===== src/rtl/uart_pkg.sv =====
// ============================================================================
// Module  : uart_pkg
// Brief   : Shared encodings and baud helpers for the UART transmitter.
// Revision: 1.0
// ============================================================================
`default_nettype none

package uart_pkg;

    localparam int PARITY_NONE = 0;
    localparam int PARITY_ODD  = 1;
    localparam int PARITY_EVEN = 2;

    typedef enum logic [2:0] {
        S_IDLE   = 3'd0,
        S_START  = 3'd1,
        S_DATA   = 3'd2,
        S_PARITY = 3'd3,
        S_STOP   = 3'd4
    } state_t;

    function automatic int calc_baud_div(input int clk_freq, input int baud_rate);
        return clk_freq / baud_rate;
    endfunction

    function automatic int calc_cnt_width(input int baud_div);
        return (baud_div <= 2) ? 1 : $clog2(baud_div);
    endfunction

endpackage

`default_nettype wire


===== src/rtl/uart_baud_gen.sv =====
// ============================================================================
// Module  : uart_baud_gen
// Brief   : Bit-period counter; pulses o_bit_tick on the last clock of a bit.
// Revision: 1.0
// ============================================================================
`default_nettype none

module uart_baud_gen #(
    parameter int BAUD_DIV = 10,
    parameter int CNT_W    = 4
) (
    input  logic clk,
    input  logic rst_n,
    input  logic i_clear,
    output logic o_bit_tick
);

    logic [CNT_W-1:0] r_cnt;
    logic             w_at_end;

    assign w_at_end   = (r_cnt == CNT_W'(BAUD_DIV - 1));
    assign o_bit_tick = w_at_end;

    always_ff @(posedge clk or negedge rst_n) begin
        if (!rst_n) begin
            r_cnt <= '0;
        end else if (i_clear || w_at_end) begin
            r_cnt <= '0;
        end else begin
            r_cnt <= r_cnt + 1'b1;
        end
    end

endmodule

`default_nettype wire


===== src/rtl/uart_tx.sv =====
// ============================================================================
// Module  : uart_tx
// Brief   : Byte-wide UART transmitter, configurable parity and stop bits.
// Revision: 1.0
// ============================================================================
`default_nettype none

module uart_tx
    import uart_pkg::*;
#(
    parameter int CLK_FREQ  = 100_000_000,
    parameter int BAUD_RATE = 115200,
    parameter int PARITY    = 0,
    parameter int STOP_BITS = 1
) (
    input  logic       clk,
    input  logic       rst_n,
    input  logic       uart_tx_en,
    input  logic [7:0] uart_tx_data,
    output logic       uart_tx_busy,
    output logic       uart_txd
);

    localparam int   BAUD_DIV  = calc_baud_div(CLK_FREQ, BAUD_RATE);
    localparam int   CNT_W     = calc_cnt_width(BAUD_DIV);
    localparam logic STOP_LAST = 1'(STOP_BITS - 1);

    state_t     r_state;
    logic [7:0] r_shift;
    logic [2:0] r_bit_idx;
    logic       r_stop_idx;
    logic       r_parity;
    logic       r_txd;
    logic       r_busy;

    logic       w_bit_tick;
    logic       w_clear;
    logic       w_parity;
    logic       w_frame_end;
    logic       w_accept;

    assign w_clear     = (r_state == S_IDLE);
    assign w_parity    = (PARITY == PARITY_ODD) ? ~^uart_tx_data : ^uart_tx_data;
    assign w_frame_end = (r_state == S_STOP) && w_bit_tick && (r_stop_idx == STOP_LAST);
    // A request still pending on the last stop clock chains the next frame with no idle gap.
    assign w_accept    = uart_tx_en && ((r_state == S_IDLE) || w_frame_end);

    uart_baud_gen #(
        .BAUD_DIV (BAUD_DIV),
        .CNT_W    (CNT_W)
    ) u_baud_gen (
        .clk        (clk),
        .rst_n      (rst_n),
        .i_clear    (w_clear),
        .o_bit_tick (w_bit_tick)
    );

    always_ff @(posedge clk or negedge rst_n) begin
        if (!rst_n) begin
            r_state    <= S_IDLE;
            r_shift    <= '0;
            r_bit_idx  <= '0;
            r_stop_idx <= 1'b0;
            r_parity   <= 1'b0;
            r_txd      <= 1'b1;
            r_busy     <= 1'b0;
        end else if (w_accept) begin
            r_state  <= S_START;
            r_shift  <= uart_tx_data;
            r_parity <= w_parity;
            r_txd    <= 1'b0;
            r_busy   <= 1'b1;
        end else begin
            case (r_state)
                S_IDLE: begin
                    r_txd  <= 1'b1;
                    r_busy <= 1'b0;
                end
                S_START: begin
                    if (w_bit_tick) begin
                        r_state   <= S_DATA;
                        r_txd     <= r_shift[0];
                        r_shift   <= {1'b0, r_shift[7:1]};
                        r_bit_idx <= '0;
                    end
                end
                S_DATA: begin
                    if (w_bit_tick) begin
                        if (r_bit_idx == 3'd7) begin
                            r_stop_idx <= 1'b0;
                            if (PARITY != PARITY_NONE) begin
                                r_state <= S_PARITY;
                                r_txd   <= r_parity;
                            end else begin
                                r_state <= S_STOP;
                                r_txd   <= 1'b1;
                            end
                        end else begin
                            r_bit_idx <= r_bit_idx + 3'd1;
                            r_txd     <= r_shift[0];
                            r_shift   <= {1'b0, r_shift[7:1]};
                        end
                    end
                end
                S_PARITY: begin
                    if (w_bit_tick) begin
                        r_state    <= S_STOP;
                        r_txd      <= 1'b1;
                        r_stop_idx <= 1'b0;
                    end
                end
                S_STOP: begin
                    if (w_bit_tick) begin
                        if (r_stop_idx == STOP_LAST) begin
                            r_state <= S_IDLE;
                            r_busy  <= 1'b0;
                        end else begin
                            r_stop_idx <= 1'b1;
                        end
                    end
                end
                default: begin
                    r_state <= S_IDLE;
                    r_txd   <= 1'b1;
                    r_busy  <= 1'b0;
                end
            endcase
        end
    end

    assign uart_txd     = r_txd;
    assign uart_tx_busy = r_busy;

endmodule

`default_nettype wire


===== config.mk =====
export PLATFORM = ihp-sg13g2
export DESIGN_NAME = uart_tx
export DESIGN_NICKNAME = d
export VERILOG_FILES = /design/src/rtl/uart_pkg.sv /design/src/rtl/uart_baud_gen.sv /design/src/rtl/uart_tx.sv
export SDC_FILE = /design/constraint.sdc
export NUM_CORES = 1
export LEC_CHECK = 0
export BUFFER_PORTS_ARGS = -buffer_cell sg13g2_buf_2
export CORE_MARGIN = 25
export CORE_UTILIZATION = 55
export CTS_CLUSTER_DIAMETER = 150
export DETAILED_ROUTE_END_ITERATION = 8
export GPL_TIMING_DRIVEN = 0
export PLACE_DENSITY = 0.77
export SLEW_MARGIN = 20
export SYNTH_ARGS = -nofsm -noshare
export SYNTH_HDL_FRONTEND = slang
export SYNTH_SLANG_ARGS = --single-unit
export TNS_END_PERCENT = 1

===== constraint.sdc =====
create_clock -name clk -period 3.4 [get_ports clk]
set_input_delay 1.02 -clock clk [delete_from_list [all_inputs] [get_ports clk]]
set_output_delay 1.02 -clock clk [all_outputs]
set_load 0.05 [all_outputs]

After elaboration in Yosys (flattened, before gate mapping)
Index checks and enable logic that the tools add are counted.
Word-level totals
  flip-flop bits (word level): 27
  output and inout bits: 2
  word-level logic and storage cells: 83
Operators by class
  add/subtract/negate cells: 2
  equality and inequality tests: 22
  multiplexer cells: 34
  bitwise logic cells: 2
  reductions and logical operators: 16
Operator list (count)
  two-way mux 8 bit: 4
  two-way mux 3 bit: 10
  one-hot mux 8 bit (2 select lines): 1
  one-hot mux 3 bit (5 select lines): 1
  two-way mux 1 bit: 13
  inequality test 3 x 2 -> 1 bit, second input constant: 4
  adder 10 x 1 -> 10 bit, second input constant: 1
  == test 10 bit, second input constant: 1
  two-way mux 10 bit: 1
  inequality test 2 x 1 -> 1 bit, second input constant: 5
  inequality test 3 bit, second input constant: 3
  inequality test 2 bit, second input constant: 4
  AND reduction 4 bit: 2
  AND reduction 7 bit: 1
  == test 3 x 2 -> 1 bit, second input constant: 2
  == test 3 bit, second input constant: 2
  one-hot mux 3 bit (2 select lines): 1
  AND reduction 6 bit: 1
  nonzero test 3 bit: 2
  AND reduction 5 bit: 1
  one-hot mux 1 bit (4 select lines): 1
  adder 3 x 1 -> 3 bit, second input constant: 1
  == test 3 x 1 -> 1 bit, second input constant: 1
  logical AND 1 bit: 3
  8 further kinds: 10

Depth between registers and ports, before layout
  depth in word-level cells: 7
  gate-level depth with buffers: 7

Modules after synthesis
A second synthesis with hierarchy kept.
Unflattened totals
  cell total of the unflattened synthesis: 145
  area total of the unflattened synthesis: 2629.0 µm²
By module, submodules not included
  uart_tx: times used 1, cells each 91, area an instance 1672.8 µm²
  uart_baud_gen: times used 1, cells each 54, area an instance 956.2 µm²

Worst setup path after synthesis
OpenSTA, ideal clock, no wires.
  path kind: input to register
  from: input uart_tx_en
  to: register r_shift[0]
  setup time: 122 ps
  data arrival time: 1464 ps
  required time: 3278 ps
  path slack: 1814 ps
  stages: 3
  buffers on the path: 0
  cells stage by stage: nand2_1 -> a21oi_2 -> mux2_1
Between the ends
  cells in the longest elaborated chain, start to end: 3
  elaborated cells between the ends (all ways): 7
Ends and longest elaborated chain
  from (decl): RTL line uart_tx.sv:18  | input logic uart_tx_en,
  logical AND 1 bit *: RTL line uart_tx.sv:46  | assign w_accept = uart_tx_en && ((r_state == S_IDLE) || w_frame_end);
  inequality test 3 bit (no line), or another cell as far along
  AND reduction 4 bit (no line)
  to (signal assigned): RTL line uart_tx.sv:69  | r_shift <= uart_tx_data;
  to (signal assigned): RTL line uart_tx.sv:83  | r_shift <= {1'b0, r_shift[7:1]};
  to (signal assigned): RTL line uart_tx.sv:101  | r_shift <= {1'b0, r_shift[7:1]};
  to (decl): RTL line uart_tx.sv:29  | logic [7:0] r_shift;
Mark *: on every way between the ends. The rest lies on a longest branch, timed or not.
A chain may end at the register's enable or synchronous reset.

Worst setup path in the final report
  from: register r_txd, in the netlist uart_txd
  to: output uart_txd
RTL lines
  from (decl): RTL line uart_tx.sv:33  | logic r_txd;
  from (signal assigned): RTL line uart_tx.sv:82  | r_txd <= r_shift[0];
  from (signal assigned): RTL line uart_tx.sv:93  | r_txd <= r_parity;
  from (signal assigned): RTL line uart_tx.sv:100  | r_txd <= r_shift[0];
  to (decl): RTL line uart_tx.sv:21  | output logic uart_txd
No word-level cell between the ends.

==> run summary <==
The flow ran to the end, and the final reports show no timing, DRC or antenna violations. After detailed routing, the total wire length is 3830 microns. Max-cap violations in this run came to 0. The count of synthesis-stage warnings from yosys came out at 1. The delay of the slowest cell on the worst path is 0.20 ns. The number of synthesized register bits is 26. The cell area that synthesis handed to floorplanning was 2440 sq um. The share of cells above drive strength 1 came out at 14.3%. The via count of the first global-routing pass is 1061.

Clock latency on the worst-skew pair, taken at its later pin, is 0.21 ns. The fraction of the mapped netlist area in compound gates is 5.87%. The fraction of synthesized cell area in xor and xnor cells is 5.35%. After the first detailed-routing iteration, the DRC count stood at 48. The main combinational cell family by area after synthesis is simple AND/OR/NAND/NOR gates. The share of the Yosys chip area taken by registers is 52.2%. The floorplan step defined a core boundary enclosing 4230 sq um. The count of cells in the finished layout, fillers not included, comes to 161. The area growth from synthesis to layout is 9.44%. Among all stages on the critical path, the largest delay is contributed by dfrbpq_1.

The detailed router used layers up to and including Metal4. The library cell used most frequently in the layout, excluding fill and tap cells, is dfrbpq_1. The worst hold slack after final layout came out at 0.310 ns. The half-perimeter wire length after placement came out at 2970 microns. The number of buffers added to fix hold violations after cts is 0.

VDD sags by at most 1650 uV. The Metal2 wire length is 2180 microns. The routed design could run at a clock period as short as 1.63 ns. The register clock-pin slew on the reported worst setup and hold paths came out at 0.08 ns. The number of instances in the placed design is 154. The number of inserted diodes came out at 0.

At the worst endpoint, the arrival time is 0.61 ns. The starting density of the core is 57.8%. Setup violations remaining at the end of the flow were counted as 0. The first-pass iteration count of the detailed router came out at 4. The global-route congestion overflow total is 0. Traced cell by cell, the critical path runs through inv_1 > buf_2. Entering global routing, the biggest net connects 9 pins.

The post-cts sizing count is 0. The final total negative setup slack is 0 ns. Derived from the worst setup path, the maximum achievable clock frequency is 613 MHz. The count of fill cells added during filler insertion came out at 217. Once detail routing completed, the nets flagged for antenna violations numbered 0. The slew at the pin closest to its max-slew limit came out at 0.365 ns. TritonCTS built the clock tree.

The number of buffers inserted by post-CTS setup repair came out at 0. The critical-path maximum fanout is 2. The overall global routing resource usage came out at 4.23%.

The fraction of the mapped netlist area in simple logic gates came out at 21.3%. The number of max-fanout violations in the final report came out at 0. From bottom edge to top edge, the die measures 117 microns. The number of distinct library cells after synthesis came out at 28. The library cells used most frequently in the layout, excluding fill and tap cells, are dfrbpq_1 (26), buf_2 (19), nor2_1 (16). The via count of the routed design came out at 1062.

The kind of end point of the critical path is a primary output. The data required time at the worst endpoint is 2.38 ns. In this run the worst hold path is classified as reg2reg. The worst slew slack as a fraction of its limit came out at 85.5%. The detailed-route vias per instance is 6.60. The number of max-slew violations in the final report was 0. The cell area power density is 190 nW/um^2. The die covers 13600 sq um. The final hold violation count came to 0. The synthesized net count came out at 144. The total number of nets in the final design came out at 172. Setup repair after global routing left no endpoint under its margin. The detailed-routed wire length on Metal4 is 110 microns. During tapcell insertion the tool placed 0 well taps. After technology mapping, the gate count stands at 133. The number of buffers inserted by port buffering is 12.

The root buffer cell chosen for the clock tree is buf_2. The worst setup path is launched from a flip-flop. The number of cell rows is 17.

The multiplexer share of the synthesized area is 11.1%. The width of the die is 117 microns. The number of design rule violations left after detail routing came out at 0. 13 I/O pins were placed.

The clock passes through at most 2 buffers. The length of routed Metal3 wiring is 1540 microns. The wire length of the first global-routing pass came out at 6410 microns. The number of antenna violations at the first check in global routing is 0. The TritonCTS sink count is 26. In the finished design, the share of the clock period the worst path needs comes to 48.0%. The number of CTS-inserted buffers came out at 5. The average wire per standard cell is 23.8 microns.

A synthesized cell averages 18.4 sq um. The critical path is of the reg2out type. The number of H-tree levels came out at 2. The worst setup skew after layout is 0.00703 ns.

The congestion estimate from routability-driven global placement came to 0.442. The leakage power came out at 108 nW.
[power breakdown]
| group | internal (W) | switching (W) |
|---|---|---|
| logic | 0.00000417 | 0.00000676 |
| registers | 0.000401 | 0.000000189 |
| clock network | 0.0000314 | 0.0000645 |
| total | 0.000436 | 0.0000714 |
[state kept, by name (all words and copies together) (netlist names)]
| signal | flops |
|---|---|
| r_bit_idx | 3 |
| r_shift | 8 |
| r_state | 3 |
| u_baud_gen.r_cnt | 10 |
| uart_tx_busy | 1 |
| uart_txd | 1 |
[area by class of cell]
class | count | area, sq um | area share (%)
inverter | 7 | 38.1 | 1.43
clock buffer | 5 | 45.4 | 1.70
clock inverter | 2 | 10.9 | 0.407
sequential | 26 | 1270 | 47.7
buffer | 5 | 63.5 | 2.38
multi-input combinational | 95 | 1070 | 39.9
timing repair buffer | 21 | 174 | 6.52
[per-stage QoR]
step	setup slack, ns	cell area, sq um	total power (W)	util (%)
2_1_floorplan	1.81	2440	0.000412	-
3_3_place_gp	1.68	2550	0.000419	60.4
3_5_place_dp	1.59	2620	0.000421	61.9
4_1_cts	1.76	2670	0.000509	63.2
5_1_grt	1.71	2670	0.000521	63.2
6_report	1.77	2670	0.000508	63.2
[worst max-delay path, delay by kind of cell (launching register included)]
family	cells	cell delay, ns
buffers and inverters	2	0.20
DFF	1	0.20
[cell families after synthesis]
| family | count (synthesis) |
|---|---|
| AND/OR/NAND/NOR | 58 |
| flip-flops | 26 |
| multiplexers | 15 |
| AO/OA/AOI/OAI | 13 |
| buffers and inverters | 12 |
| XOR/XNOR | 9 |
[Yosys cell counts, drive strengths merged]
cell type | instances | area share (%)
and4 | 1 | 0.59
o21ai | 2 | 0.74
a22oi | 1 | 0.44
nor4 | 2 | 0.89
nor2b | 5 | 1.9
mux2 | 15 | 11
a21o | 2 | 1.0
xor2 | 4 | 2.4
xnor2 | 5 | 3.0
or4 | 1 | 0.59
a21oi | 6 | 2.5
nand2b | 2 | 0.74
nand3 | 6 | 2.2
nand3b | 1 | 0.52
nor2 | 16 | 4.8
nand2 | 6 | 1.8
and2 | 6 | 2.3
inv | 7 | 1.6
a221oi | 2 | 1.2
nor3 | 4 | 1.5
dfrbpq | 26 | 52
buf | 5 | 2.6
nand4 | 8 | 3.6
[path summary, 6_finish.rpt]
path,startpoint,depth (start not counted),slack [ns],to
max,uart_txd,2,1.77,uart_txd
min,u_baud_gen.r_cnt[0],1,0.31,u_baud_gen.r_cnt[0]
max reg2reg,r_state[0],7,2.06,r_shift[6]
min reg2reg,u_baud_gen.r_cnt[0],1,0.31,u_baud_gen.r_cnt[0]
max in group asynchronous,rst_n,3,1.96,r_state[0]
min in group asynchronous,rst_n,2,1.14,uart_tx_busy
[per-layer routing]
| metal | vias up | GRT usage, % |
|---|---|---|
| Metal2 | 499 | 11.4 |
| Metal5 | - | 0 |
| Metal1 | 540 | - |
| Metal4 | 0 | 0 |
| Metal3 | 23 | 6.16 |
Power figures use the tool's default switching activity.
